### src/rtl/axi_write_slave.sv
// ---------------------------------------------------------------------------
// axi_write_slave
//
// AXI4 write subordinate for the AXI-to-I2C bridge. Accepts one AW request,
// sinks the W burst up to WLAST, forwards each accepted beat (with its
// computed address) over a valid/ready stream toward the I2C command FIFO,
// and returns one B response per burst. One transaction in flight at a time.
//
// Ports:
//   ACLK, ARESETn           clock (rising edge), synchronous active-low reset
//   AWVALID/AWREADY         write request handshake
//   AWADDR, AWSIZE, AWBURST start address, log2 bytes per beat, burst type
//   WVALID/WREADY           write data handshake
//   WDATA, WLAST            beat data, final beat marker
//   BVALID/BREADY, BRESP    write response handshake and code
//   out_valid/out_ready     forwarded beat handshake toward the I2C side
//   out_addr, out_data      address and data of the forwarded beat
//   out_last                forwarded beat carries WLAST
// ---------------------------------------------------------------------------
module axi_write_slave #(
    parameter int                    ADDR_WIDTH  = 8,
    parameter int                    DATA_WIDTH  = 32,
    parameter int                    SIZE_WIDTH  = 3,
    parameter int                    BURST_WIDTH = 2,
    parameter int                    RESP_WIDTH  = 2,
    parameter logic [ADDR_WIDTH-1:0] ADDR_LO     = 8'h80,
    parameter logic [ADDR_WIDTH-1:0] ADDR_HI     = 8'hBF,
    parameter int                    MAX_BEATS   = 16
) (
    input  logic                   ACLK,
    input  logic                   ARESETn,
    input  logic                   AWVALID,
    output logic                   AWREADY,
    input  logic [ADDR_WIDTH-1:0]  AWADDR,
    input  logic [SIZE_WIDTH-1:0]  AWSIZE,
    input  logic [BURST_WIDTH-1:0] AWBURST,
    input  logic                   WVALID,
    output logic                   WREADY,
    input  logic [DATA_WIDTH-1:0]  WDATA,
    input  logic                   WLAST,
    output logic                   BVALID,
    input  logic                   BREADY,
    output logic [RESP_WIDTH-1:0]  BRESP,
    output logic                   out_valid,
    input  logic                   out_ready,
    output logic [ADDR_WIDTH-1:0]  out_addr,
    output logic [DATA_WIDTH-1:0]  out_data,
    output logic                   out_last
);

    localparam logic [RESP_WIDTH-1:0]  RESP_OKAY    = RESP_WIDTH'(0);
    localparam logic [RESP_WIDTH-1:0]  RESP_SLVERR  = RESP_WIDTH'(2);
    localparam logic [RESP_WIDTH-1:0]  RESP_DECERR  = RESP_WIDTH'(3);
    localparam logic [BURST_WIDTH-1:0] BURST_FIXED  = BURST_WIDTH'(0);
    localparam logic [BURST_WIDTH-1:0] BURST_INCR   = BURST_WIDTH'(1);
    localparam logic [31:0]            BEAT_BYTES   = 32'(DATA_WIDTH / 8);
    localparam logic [7:0]             MAX_CNT      = 8'(MAX_BEATS);

    typedef enum logic [2:0] {
        IDLE = 3'b001,
        DATA = 3'b010,
        RESP = 3'b100
    } state_t;

    state_t                 state;
    logic                   awready_q;
    logic                   bvalid_q;
    logic [RESP_WIDTH-1:0]  bresp_q;
    logic [ADDR_WIDTH-1:0]  cur_addr;
    logic [SIZE_WIDTH-1:0]  cur_size;
    logic [BURST_WIDTH-1:0] cur_burst;
    logic [RESP_WIDTH-1:0]  cur_err;
    logic                   ovf_flag;
    logic [7:0]             beat_cnt;

    logic [RESP_WIDTH-1:0]  aw_err;
    logic                   in_data;
    logic                   at_max;
    logic                   drain;
    logic                   aw_hs;
    logic                   w_hs;

    // Decode of the incoming request; address window has priority over
    // size/burst checks.
    always_comb begin
        aw_err = RESP_OKAY;
        if ((AWADDR < ADDR_LO) || (AWADDR > ADDR_HI)) begin
            aw_err = RESP_DECERR;
        end else if (((32'd1 << AWSIZE) > BEAT_BYTES) ||
                     ((AWBURST != BURST_FIXED) && (AWBURST != BURST_INCR))) begin
            aw_err = RESP_SLVERR;
        end
    end

    // A beat is drained instead of forwarded when the burst was rejected at
    // decode, or once MAX_BEATS beats have already been accepted.
    assign in_data = (state == DATA);
    assign at_max  = (beat_cnt == MAX_CNT);
    assign drain   = (cur_err != RESP_OKAY) || ovf_flag || at_max;

    assign WREADY    = in_data && (drain || out_ready);
    assign out_valid = in_data && !drain && WVALID;
    assign out_last  = in_data && !drain && WLAST;
    assign out_addr  = cur_addr;
    assign out_data  = WDATA;

    assign AWREADY = awready_q;
    assign BVALID  = bvalid_q;
    assign BRESP   = bresp_q;

    assign aw_hs = (state == IDLE) && AWVALID && awready_q;
    assign w_hs  = in_data && WVALID && WREADY;

    // AWREADY is low in the first IDLE cycle after reset or after a B
    // handshake, which gives the minimum one-cycle gap between bursts.
    always_ff @(posedge ACLK) begin
        if (!ARESETn) begin
            state     <= IDLE;
            awready_q <= 1'b0;
            bvalid_q  <= 1'b0;
            bresp_q   <= RESP_OKAY;
            cur_addr  <= '0;
            cur_size  <= '0;
            cur_burst <= BURST_FIXED;
            cur_err   <= RESP_OKAY;
            ovf_flag  <= 1'b0;
            beat_cnt  <= 8'd0;
        end else begin
            case (state)
                IDLE: begin
                    if (aw_hs) begin
                        awready_q <= 1'b0;
                        cur_addr  <= AWADDR;
                        cur_size  <= AWSIZE;
                        cur_burst <= AWBURST;
                        cur_err   <= aw_err;
                        ovf_flag  <= 1'b0;
                        beat_cnt  <= 8'd0;
                        state     <= DATA;
                    end else begin
                        awready_q <= 1'b1;
                    end
                end

                DATA: begin
                    if (w_hs) begin
                        if (beat_cnt != 8'hFF) begin
                            beat_cnt <= beat_cnt + 8'd1;
                        end
                        if (at_max) begin
                            ovf_flag <= 1'b1;
                        end
                        if (cur_burst == BURST_INCR) begin
                            cur_addr <= cur_addr + (ADDR_WIDTH'(1) << cur_size);
                        end
                        if (WLAST) begin
                            bvalid_q <= 1'b1;
                            if (cur_err != RESP_OKAY) begin
                                bresp_q <= cur_err;
                            end else if (ovf_flag || at_max) begin
                                bresp_q <= RESP_SLVERR;
                            end else begin
                                bresp_q <= RESP_OKAY;
                            end
                            state <= RESP;
                        end
                    end
                end

                RESP: begin
                    if (BREADY) begin
                        bvalid_q <= 1'b0;
                        state    <= IDLE;
                    end
                end

                default: begin
                    state     <= IDLE;
                    awready_q <= 1'b0;
                    bvalid_q  <= 1'b0;
                end
            endcase
        end
    end

endmodule

### config.mk
export PLATFORM = asap7
export DESIGN_NAME = axi_write_slave
export DESIGN_NICKNAME = d
export VERILOG_FILES = /design/src/rtl/axi_write_slave.sv
export SDC_FILE = /design/constraint.sdc
export NUM_CORES = 1
export LEC_CHECK = 0
export BUFFER_PORTS_ARGS = -buffer_cell BUFx2_ASAP7_75t_R
export CAP_MARGIN = 20
export CORE_ASPECT_RATIO = 0.75
export CORE_MARGIN = 1.2
export CORE_UTILIZATION = 50
export CORNER = TC
export DETAILED_ROUTE_END_ITERATION = 12
export MAX_ROUTING_LAYER = M5
export PLACE_DENSITY = 0.81
export SYNTH_ARGS = -nofsm -noshare
export SYNTH_HDL_FRONTEND = slang
export SYNTH_SLANG_ARGS = --single-unit
### constraint.sdc
# times in ps, capacitances in fF
create_clock -name ACLK -period 410 [get_ports ACLK]
set_input_delay 61.5 -clock ACLK [delete_from_list [all_inputs] [get_ports ACLK]]
set_output_delay 61.5 -clock ACLK [all_outputs]
set_load 2 [all_outputs]
### asap7_excerpts/config.mk
# Excerpt of asap7/config.mk
# The design's config.mk overrides what is set with ?=.
export DONT_USE_CELLS          = *x1p*_ASAP7* *xp*_ASAP7*
export DONT_USE_CELLS          += SDF* ICG*
export IO_PLACER_H             ?= M4
export IO_PLACER_V             ?= M5
export PLACE_DENSITY ?= 0.60
export MIN_ROUTING_LAYER       ?= M2
export MIN_CLK_ROUTING_LAYER   ?= M4
export MAX_ROUTING_LAYER       ?= M7
### asap7_excerpts/tech.lef
# Excerpt of asap7/lef/asap7_tech_1x_201209.lef
LAYER M2
  TYPE ROUTING ;
  DIRECTION HORIZONTAL ;
  WIDTH 0.018 ;
  PITCH 0.045 0.036 ;
END M2
LAYER M3
  TYPE ROUTING ;
  DIRECTION VERTICAL ;
  PITCH 0.036 ;
  WIDTH 0.018 ;
END M3
LAYER M4
  TYPE ROUTING ;
  DIRECTION HORIZONTAL ;
  PITCH 0.048 ;
  WIDTH 0.024 ;
END M4
LAYER M5
  TYPE ROUTING ;
  DIRECTION VERTICAL ;
  PITCH 0.048 ;
  WIDTH 0.024 ;
END M5
LAYER M6
  TYPE ROUTING ;
  DIRECTION HORIZONTAL ;
  PITCH 0.064 ;
  WIDTH 0.032 ;
END M6
LAYER M7
  TYPE ROUTING ;
  DIRECTION VERTICAL ;
  PITCH 0.064 ;
  WIDTH 0.032 ;
  TYPE ROUTING ;
  DIRECTION VERTICAL ;
END M7
# Excerpt of asap7/lef/asap7sc7p5t_28_R_1x_220121a.lef
SITE asap7sc7p5t
  CLASS CORE ;
  SIZE 0.054 BY 0.270 ;
END asap7sc7p5t
### asap7_excerpts/setRC.tcl
# Excerpt of asap7/setRC.tcl
# kohm/um and fF/um, for estimates until the routed wires are extracted.
set_layer_rc -layer M2 -resistance 4.62311E-02 -capacitance 1.84542E-01
set_layer_rc -layer M3 -resistance 3.63251E-02 -capacitance 1.53955E-01
set_layer_rc -layer M4 -resistance 2.03083E-02 -capacitance 1.89434E-01
set_layer_rc -layer M5 -resistance 1.93005E-02 -capacitance 1.71593E-01
set_layer_rc -layer M6 -resistance 1.18619E-02 -capacitance 1.76146E-01
set_layer_rc -layer M7 -resistance 1.25311E-02 -capacitance 1.47030E-01
set_wire_rc -signal -resistance 3.23151E-02 -capacitance 1.73323E-01
set_wire_rc -clock -resistance 5.13971E-02 -capacitance 1.44549E-01
### asap7_excerpts/cells.lib
/* Parts of the Liberty data used for synthesis and timing (excerpt, values as in the source).
   Cells: for some kinds of gate, the type with the most instances after synthesis. Some cells of
   the worst setup path after synthesis are included. Delay tables are given for some arcs of that
   path, cut to the rows and columns near its slews and loads. Where several tables fit an arc's
   edges, the slowest sets its delay; tables that set no delay on this path are left out. Further
   tables are examples, with their first few index points only. All files have the units and
   conditions of the first. Other cells, attributes and tables are omitted. */
/* asap7/lib/NLDM/asap7sc7p5t_AO_RVT_TT_nldm_211120.lib.gz */
library (asap7sc7p5t_AO_RVT_TT_nldm_211120) {
  delay_model : table_lookup;
  capacitive_load_unit (1,ff);
  leakage_power_unit : "1pW";
  time_unit : "1ps";
  voltage_unit : "1V";
  nom_temperature : 25;
  nom_voltage : 0.7;
  operating_conditions (PVT_0P7V_25C) {
    process : 1;
    temperature : 25;
    voltage : 0.7;
  }
  cell (AO21x1_ASAP7_75t_R) {
    area : 0.08748;
    leakage_power () {
      value : 121.333;
    }
    pin (Y) {
      direction : output;
      function : "(A1 * A2) + (B)";
    }
    pin (A1) {
      direction : input;
      capacitance : 0.556025;
    }
    pin (A2) {
      direction : input;
      capacitance : 0.57002;
    }
    pin (B) {
      direction : input;
      capacitance : 0.570737;
    }
  }
}
/* asap7/lib/NLDM/asap7sc7p5t_INVBUF_RVT_TT_nldm_220122.lib.gz */
library (asap7sc7p5t_INVBUF_RVT_TT_nldm_211120) {
  lu_table_template (delay_template_7x7_x1) {
    variable_1 : input_net_transition;
    variable_2 : total_output_net_capacitance;
  }
  power_lut_template (power_template_7x7_x1) {
    variable_1 : input_transition_time;
    variable_2 : total_output_net_capacitance;
  }
  cell (BUFx2_ASAP7_75t_R) {
    area : 0.0729;
    leakage_power () {
      value : 136.426;
    }
    pin (Y) {
      direction : output;
      function : "A";
      internal_power () {
        related_pin : "A";
        rise_power (power_template_7x7_x1) {
          index_1 ("5, 10, 20");
          index_2 ("1.44, 2.88");
          values ( \
            "0.173793, 0.182104", \
            "0.170148, 0.177769", \
            "0.162561, 0.167426" \
          );
        }
      }
    }
    pin (A) {
      direction : input;
      capacitance : 0.534279;
    }
  }
  cell (INVx1_ASAP7_75t_R) {
    area : 0.04374;
    leakage_power () {
      value : 51.1588;
    }
    pin (Y) {
      direction : output;
      function : "!A";
      timing () {
        related_pin : "A";
        timing_sense : negative_unate;
        timing_type : combinational;
        cell_fall (delay_template_7x7_x1) {
          index_1 ("40, 80, 160");
          index_2 ("1.44, 2.88, 5.76");
          values ( \
            "17.8226, 24.5832, 35.049", \
            "23.7179, 33.1966, 47.1425", \
            "31.2389, 44.3655, 63.7283" \
          );
        }
      }
    }
    pin (A) {
      direction : input;
      capacitance : 0.619928;
    }
  }
}
/* asap7/lib/NLDM/asap7sc7p5t_OA_RVT_TT_nldm_211120.lib.gz */
library (asap7sc7p5t_OA_RVT_TT_nldm_211120) {
  lu_table_template (delay_template_7x7_x1) {
    variable_1 : input_net_transition;
    variable_2 : total_output_net_capacitance;
  }
  cell (OA211x2_ASAP7_75t_R) {
    area : 0.11664;
    pin (Y) {
      direction : output;
      function : "(A1 * B * C) + (A2 * B * C)";
      timing () {
        related_pin : "A2";
        timing_sense : positive_unate;
        timing_type : combinational;
        cell_rise (delay_template_7x7_x1) {
          index_1 ("5, 10");
          index_2 ("1.44, 2.88");
          values ( \
            "25.6202, 29.7488", \
            "26.9436, 31.0814" \
          );
        }
      }
    }
    pin (A1) {
      direction : input;
      capacitance : 0.488092;
    }
    pin (A2) {
      direction : input;
      capacitance : 0.516908;
    }
    pin (B) {
      direction : input;
      capacitance : 0.393812;
    }
    pin (C) {
      direction : input;
      capacitance : 0.404454;
    }
  }
}
/* asap7/lib/NLDM/asap7sc7p5t_SEQ_RVT_TT_nldm_220123.lib */
library (asap7sc7p5t_SEQ_RVT_TT_nldm_220123) {
  power_lut_template (passive_power_template_7x1) {
    variable_1 : input_transition_time;
  }
  cell (DFFHQNx1_ASAP7_75t_R) {
    area : 0.2916;
    leakage_power () {
      value : 229.737;
    }
    pin (QN) {
      direction : output;
      function : "IQN";
    }
    pin (CLK) {
      direction : input;
      capacitance : 0.474736;
      internal_power () {
        when : "(!D * !QN)";
        fall_power (passive_power_template_7x1) {
          index_1 ("5, 10, 20");
          values ( \
            "0.573837, 0.570405, 0.564506" \
          );
        }
      }
    }
    pin (D) {
      direction : input;
      capacitance : 0.558822;
    }
    ff (IQN,IQNN) {
      clocked_on : "CLK";
      next_state : "!D";
    }
  }
}
/* asap7/lib/NLDM/asap7sc7p5t_SIMPLE_RVT_TT_nldm_211120.lib.gz */
library (asap7sc7p5t_SIMPLE_RVT_TT_nldm_211120) {
  lu_table_template (delay_template_7x7_x1) {
    variable_1 : input_net_transition;
    variable_2 : total_output_net_capacitance;
  }
  cell (FAx1_ASAP7_75t_R) {
    area : 0.20412;
    pin (CON) {
      direction : output;
      function : "(!A * !B) + (!A * !CI) + (!B * !CI)";
      timing () {
        related_pin : "CI";
        timing_sense : negative_unate;
        timing_type : combinational;
        when : "(!A * B)";
        cell_rise (delay_template_7x7_x1) {
          index_1 ("5, 10, 20");
          index_2 ("1.44, 2.88");
          values ( \
            "24.3588, 35.7799", \
            "25.8776, 37.3081", \
            "28.9828, 40.3977" \
          );
        }
      }
    }
    pin (SN) {
      direction : output;
      function : "(A * B * !CI) + (A * !B * CI) + (!A * B * CI) + (!A * !B * !CI)";
    }
    pin (A) {
      direction : input;
      capacitance : 1.82696;
    }
    pin (B) {
      direction : input;
      capacitance : 1.99671;
    }
    pin (CI) {
      direction : input;
      capacitance : 1.49446;
    }
  }
  cell (OR3x1_ASAP7_75t_R) {
    area : 0.08748;
    pin (Y) {
      direction : output;
      function : "(A) + (B) + (C)";
      timing () {
        related_pin : "C";
        timing_sense : positive_unate;
        timing_type : combinational;
        cell_fall (delay_template_7x7_x1) {
          index_1 ("20, 40");
          index_2 ("0.72, 1.44, 2.88");
          values ( \
            "31.1625, 34.7543, 40.6799", \
            "34.8504, 38.4776, 44.4442" \
          );
        }
      }
    }
    pin (A) {
      direction : input;
      capacitance : 0.591509;
    }
    pin (B) {
      direction : input;
      capacitance : 0.553062;
    }
    pin (C) {
      direction : input;
      capacitance : 0.553348;
    }
  }
  cell (XNOR2x2_ASAP7_75t_R) {
    area : 0.16038;
    pin (Y) {
      direction : output;
      function : "(A * B) + (!A * !B)";
      timing () {
        related_pin : "A";
        timing_sense : negative_unate;
        timing_type : combinational;
        when : "!B";
        cell_rise (delay_template_7x7_x1) {
          index_1 ("10, 20");
          index_2 ("1.44, 2.88");
          values ( \
            "30.276, 33.5852", \
            "32.8098, 36.1155" \
          );
        }
      }
    }
    pin (A) {
      direction : input;
      capacitance : 0.972655;
    }
    pin (B) {
      direction : input;
      capacitance : 0.940348;
    }
  }
}
Word-level counts from Yosys, hierarchy flattened
Cells that the tools add are included.
Word-level totals
  flip-flop bits (word level): 31
  word-level logic and storage cells: 86
Operators by class
  add/subtract/negate cells: 2
  $lt $le $gt $ge: 3
  equal/unequal tests: 14
  shift-type cells: 2
  mux-type cells: 27
  bitwise logic cells: 1
  reduce and logical (&&, ||, !) cells: 27
Operators with widths (number)
  8-bit two-way mux: 6
  32-bit by 3-bit > comparator with 1-bit output (second input constant): 1
  8-bit one-hot mux with 2 select lines: 2
  1-bit by 3-bit << shifter with 32-bit output (first input constant): 1
  4-bit AND reduction: 5
  3-bit two-way mux: 4
  2-bit by 1-bit != test with 1-bit output (second input constant): 5
  1-bit logical AND: 9
  3-bit one-hot mux with 3 select lines: 1
  8-bit by 1-bit adder with 8-bit output (second input constant): 1
  8-bit adder: 1
  8-bit by 5-bit equality test with 1-bit output (second input constant): 1
  8-bit > comparator (second input constant): 1
  8-bit less-than comparator (second input constant): 1
  2-bit two-way mux: 4
  8-bit != test (second input constant): 1
  1-bit by 3-bit << shifter with 8-bit output (first input constant): 1
  1-bit two-way mux: 7
  1-bit logical OR: 6
  2-bit != test (second input constant): 3
  2-bit nonzero test: 3
  1-bit one-hot mux with 2 select lines: 2
  3-bit by 1-bit equality test with 1-bit output (second input constant): 1
  3-bit by 2-bit equality test with 1-bit output (second input constant): 1
  8 further kinds: 8

Depth between registers and ports, before layout
  depth in word-level cells: 8
  mapped depth: 12
  mapped depth without buffers: 11

Least setup slack after synthesis
OpenSTA, ideal clock, no wires.
  kind: flip-flop to flip-flop
  from: register cur_size[1]
  to: register cur_addr[4] (netlist: out_addr[4])
  setup time: 20.2 ps
  arrival time: 363.1 ps
  data required time: 389.8 ps
  path slack: 26.7 ps
  stages on the path, launching flop included: 13
  path buffers: 1
  period minus slack after synthesis: 383.3 ps
  path through: DFFHQNx1 > BUFx2 > INVx2 > OR3x1 > OR2x2 > FAx1 > INVx1 > OA21x2 > OA21x2 > OA33x2 > XNOR2x2 > AO21x1 > OA211x2
Between the ends
  longest elaborated chain between the ends: 5
Ends and longest elaborated chain
  start: declaration: line 70  | logic [SIZE_WIDTH-1:0] cur_size;
  start signal: assignment: line 123  | cur_size <= '0;
  start signal: assignment: line 134  | cur_size <= AWSIZE;
  1-bit by 3-bit << shifter with 8-bit output: line 154  | cur_addr <= cur_addr + (ADDR_WIDTH'(1) << cur_size);
  8-bit adder: line 154
  8-bit two-way mux: line 153  | if (cur_burst == BURST_INCR) begin
  8-bit two-way mux: line 146  | if (w_hs) begin
  8-bit one-hot mux with 2 select lines: line 129  | case (state)
  end signal: assignment: line 154
  end: declaration: line 69  | logic [ADDR_WIDTH-1:0] cur_addr;
No other way between the ends. The select of a mux whose other input is x is not followed.
A chain may end at the register's enable or synchronous reset.

Final worst setup path
Same ends and word-level chain as after synthesis.

Use of the excerpt's cells after synthesis
Instances and area
  BUFx2: number 40, area of all instances 2.916 µm²
  INVx1: number 32, area of all instances 1.400 µm²
  DFFHQNx1: number 31, area of all instances 9.040 µm²
  AO21x1: number 24, area of all instances 2.100 µm²
  OA211x2: number 16, area of all instances 1.866 µm²
  XNOR2x2: number 13, area of all instances 2.085 µm²
  OR3x1: number 12, area of all instances 1.050 µm²
  FAx1: number 1, area of all instances 0.204 µm²
  types not in the excerpt (30): number 117, area of all instances 12.437 µm²
  all cells: number 286, area of all instances 33.097 µm²

Cell delays on the worst setup path before layout
OpenSTA, ideal clock, no wires.
Start of the path
  kind: flip-flop to flip-flop
  launch clock arrival: 0.0 ps
Arcs
  DFFHQNx1: arc CLK to QN, edges rise to rise, slew at the input 0.0 ps, fanout 1, load 0.53 fF, cell delay 43.9 ps
  BUFx2: arc A to Y, edges rise to rise, slew at the input 16.1 ps, fanout 8, load 6.22 fF, cell delay 31.2 ps
  INVx2: arc A to Y, edges rise to fall, slew at the input 30.9 ps, fanout 9, load 5.39 fF, cell delay 20.7 ps
  OR3x1: arc C to Y, edges fall to fall, slew at the input 24.2 ps, fanout 2, load 1.07 fF, cell delay 33.7 ps
  OR2x2: arc B to Y, edges fall to fall, slew at the input 14.5 ps, fanout 1, load 1.49 fF, cell delay 25.7 ps
  FAx1: arc CI to CON, edges fall to rise, slew at the input 11.7 ps, fanout 2, load 1.59 fF, cell delay 27.6 ps
  INVx1: arc A to Y, edges rise to fall, slew at the input 50.2 ps, fanout 3, load 1.70 fF, cell delay 20.6 ps
  OA21x2: arc A2 to Y, edges fall to fall, slew at the input 22.9 ps, fanout 1, load 0.58 fF, cell delay 27.1 ps
  OA21x2: arc A2 to Y, edges fall to fall, slew at the input 8.6 ps, fanout 1, load 0.55 fF, cell delay 22.6 ps
  OA33x2: arc B1 to Y, edges fall to fall, slew at the input 9.0 ps, fanout 2, load 1.53 fF, cell delay 38.5 ps
  XNOR2x2: arc A to Y, edges fall to rise, slew at the input 17.3 ps, fanout 1, load 0.57 fF, cell delay 30.1 ps
  AO21x1: arc A2 to Y, edges rise to rise, slew at the input 8.9 ps, fanout 1, load 0.52 fF, cell delay 17.1 ps
  OA211x2: arc A2 to Y, edges rise to rise, slew at the input 9.7 ps, fanout 1, load 0.56 fF, cell delay 24.3 ps
At the end point
  arrival time: 363.1 ps
  data required time: 389.8 ps
  path slack: 26.7 ps

==> impl_results.md <==
* Count leader, synth: BUFx2
* Fraction of layout cells with a size suffix above 1 at a little over two fifths
* Total core area at 63.1 µm²
* Post-synthesis xor/xnor area fraction at 7.80%
* Worst Path Arrival at 417 ps
* Period utilization at 91.4%
* Post-layout nets at roughly 340
* Clock root buffer: BUFx2
* Yosys Warn Count at 1
* Mapped Avg Cell Area at 0.116 µm²
* Worst setup path category: flip-flop to flip-flop
* Reg2reg setup slack at ~35 ps
* Final TNS setup at 0 ps
* DRC viols at 0
* Vias post-DR at 2459
* M2 WL at 260 µm
* Number of diodes at 0
* Final setup violation count at 0
* Post-CTS sizing at 0
* ANT nets after route at 0
* GR Overflow Total at 0
* Area of the multi-input gates at 19.0 µm²
* Crit. End Element: flip-flop
* Starting Density at between 50% and 60%
* Worst VDD drop at 0.00361 V
* Min Clock Period, post-route at 375 ps
* Height of the die at 9.45 µm
* Ys async rst share at 0%
* Global-route wire length before repair at 1.01 mm
* # Post-CTS Setup Buffers at 0
* CTS Buf Count at 5
* Worst skew pair latency at around 54 ps
* Crit path max fanout at 9
* Setup WS post-layout at 35.4 ps
* HP Start: AWBURST[0]
* Initial drt markers at 75
* Synthesis-stage register bit count at 31
* Global Route Usage Sum at under 10%
* M4 Wirelength at 84 µm
* Post-synth cell types at 38
* Number of fill cells at 317
* Rows at 25
* Final hold viol count at 0
* Slew HR at 51.6%
* Wire length on M3 at 258 µm
* Storage cell area at 9.04 µm²
* Dpl ws at approximately 36 ps
* Top cells by count, synth: 40 x BUFx2, 32 x INVx1, 31 x DFFHQNx1
* Main flop type after synthesis: DFFHQNx1
* Pwr Density at between 10000 and 15000 nW/µm²
* Total power at 479 µW
* Die W at 11.8 µm
* WL/cell at 1.85 µm
* Syn Inst Count at about 290
* Critical R2R Launch: cur_size[1]
* Fmax at about 2.7 GHz
* Worst Hold Class: input pin to flip-flop
* Fin area at between 30 and 40 µm²
* Hold depth at 2
* RSZ-0062 raised after global routing: false
* DRT Pass-1 Iters at 4
* Drt total wl at 623 µm
* Worst-Margin Slew at roughly 160 ps
* Vias per cell at ~7.3
* Cell count of the worst reg-to-reg path at 11
* Syn nets at 339
* Leakage at 31.2 nW
* Placed cell area at approximately 34 µm²
* Compound-Gate Fraction of Synth Area at 22.1%
* CTS tree: built
* CP required at 453 ps
* DIE AREA at 111 µm²
* Number of global-route vias before repair at around 2200
* Run status: complete, no violations
* CTS Buffer Depth at 2
* Synth area leaders: DFFHQNx1 27%, BUFx2 8.8%, AO21x1 6.3%, XNOR2x2 6.3%, OA211x2 5.6%
* Largest family of logic cells by synthesized area: simple AND/OR/NAND/NOR gates
* Clk_skew at 5.64 ps
* Fin Hold WS at 34.1 ps
* Largest net degree at the start of global routing at 34
* Max-slew violation count at 0
* Hpwl dp at 461 µm
* Placed instance count at ~330
* H-tree level count at 2
* # hold bufs at CTS at 0
* Biggest area consumer among synthesized cells: DFFHQNx1
* Worst Hold Endpoint: cur_burst[0]
* I/O pins at 99
* P&R area growth vs syn at 5.06%
* Crit start category: flip-flop
* Simple-gate portion of the synthesized area at between 20% and 30%
* Worst-path clk slew at between 30 and 40 ps
* Final Util at 55.1%
* Yosys top cell area share at between 20% and 30%
* Non-Filler Instances at 337
* Synthesized-area fraction occupied by adder cells at less than 1%
* Max_cap viols at 0
* Gp weighted congestion at 0.629
* I/O Buffers at 34
* Post-Syn Area at 33.1 µm²
* Reg-to-reg endpoint: out_addr[4]
* CTS Sinks at 31
* Seq/Total Area, Yosys at 27.3%
final cells by class:
class	instances	area share (%)
inverters	34	4.36
multi-input cells	176	54.6
clock inverters	2	0.419
repair buffers	38	8.13
clock buffers	6	2.31
flip-flops and latches	31	26.0
well taps	50	4.19
critical path, cell delays in order, from the launching register on:
cell and delay, ps:
DFFHQNx1 63, INVx2 22, OR3x1 37, OR2x2 27
FAx1 29, INVx1 23, OA21x2 28, OA21x2 23
OA33x2 40, XNOR2x2 31, AO21x1 17, OA211x2 25
metal layers:
layer,up-vias,GRT usage [%],part of all wire [%]
M3,192,11.6,41
M6,0,-,0
M5,0,1.70,3.2
M4,71,3.08,13
M2,1255,17.3,42
M7,-,-,0
M1,941,-,-
report_power, final:
part           total [mW]  internal, mW  switching [mW]
clock              0.0739        0.0385          0.0354
sequential          0.149         0.128          0.0213
combinational       0.256         0.127           0.129
flip-flops by register name, indices dropped and copies added, names as in the netlist:
name / cells
state: 3
BRESP: 2
cur_size: 3
beat_cnt: 8
BVALID: 1
AWREADY: 1
cur_burst: 2
ovf_flag: 1
out_addr: 8
cur_err: 2
layout by cell type (no fill, tap or decap), types with 3 or more instances in the layout:
cell       n
OR2x2      7
INVx1     32
OR5x1      3
XNOR2x2   13
AO21x1    24
AND5x1     4
OA211x2   16
DFFHQNx1  31
AND3x1    12
OA21x2    13
NAND2x1   18
NOR2x1     6
AND4x1     6
OR3x1     12
BUFx2     39
AND2x2    17
BUFx3      4
OR4x1      4
how the worst max path moves through the flow:
stage | from | to | cells after the start
2_1_floorplan | cur_size[1] | out_addr[4] | 12
3_3_place_gp | cur_size[1] | out_addr[4] | 11
3_5_place_dp | cur_size[1] | out_addr[4] | 11
4_1_cts | cur_size[1] | out_addr[4] | 11
5_1_grt | cur_size[1] | out_addr[4] | 11
6_report | cur_size[1] | out_addr[4] | 11
logic make-up after synthesis:
kind of cell,Yosys count
AND/OR/NAND/NOR,93
buffers and inverters,79
AO/OA/AOI/OAI,66
flip-flops,31
XOR/XNOR,16
adder cells (fa/ha/maj),1
No activity file was read; power rests on OpenSTA's default activity.
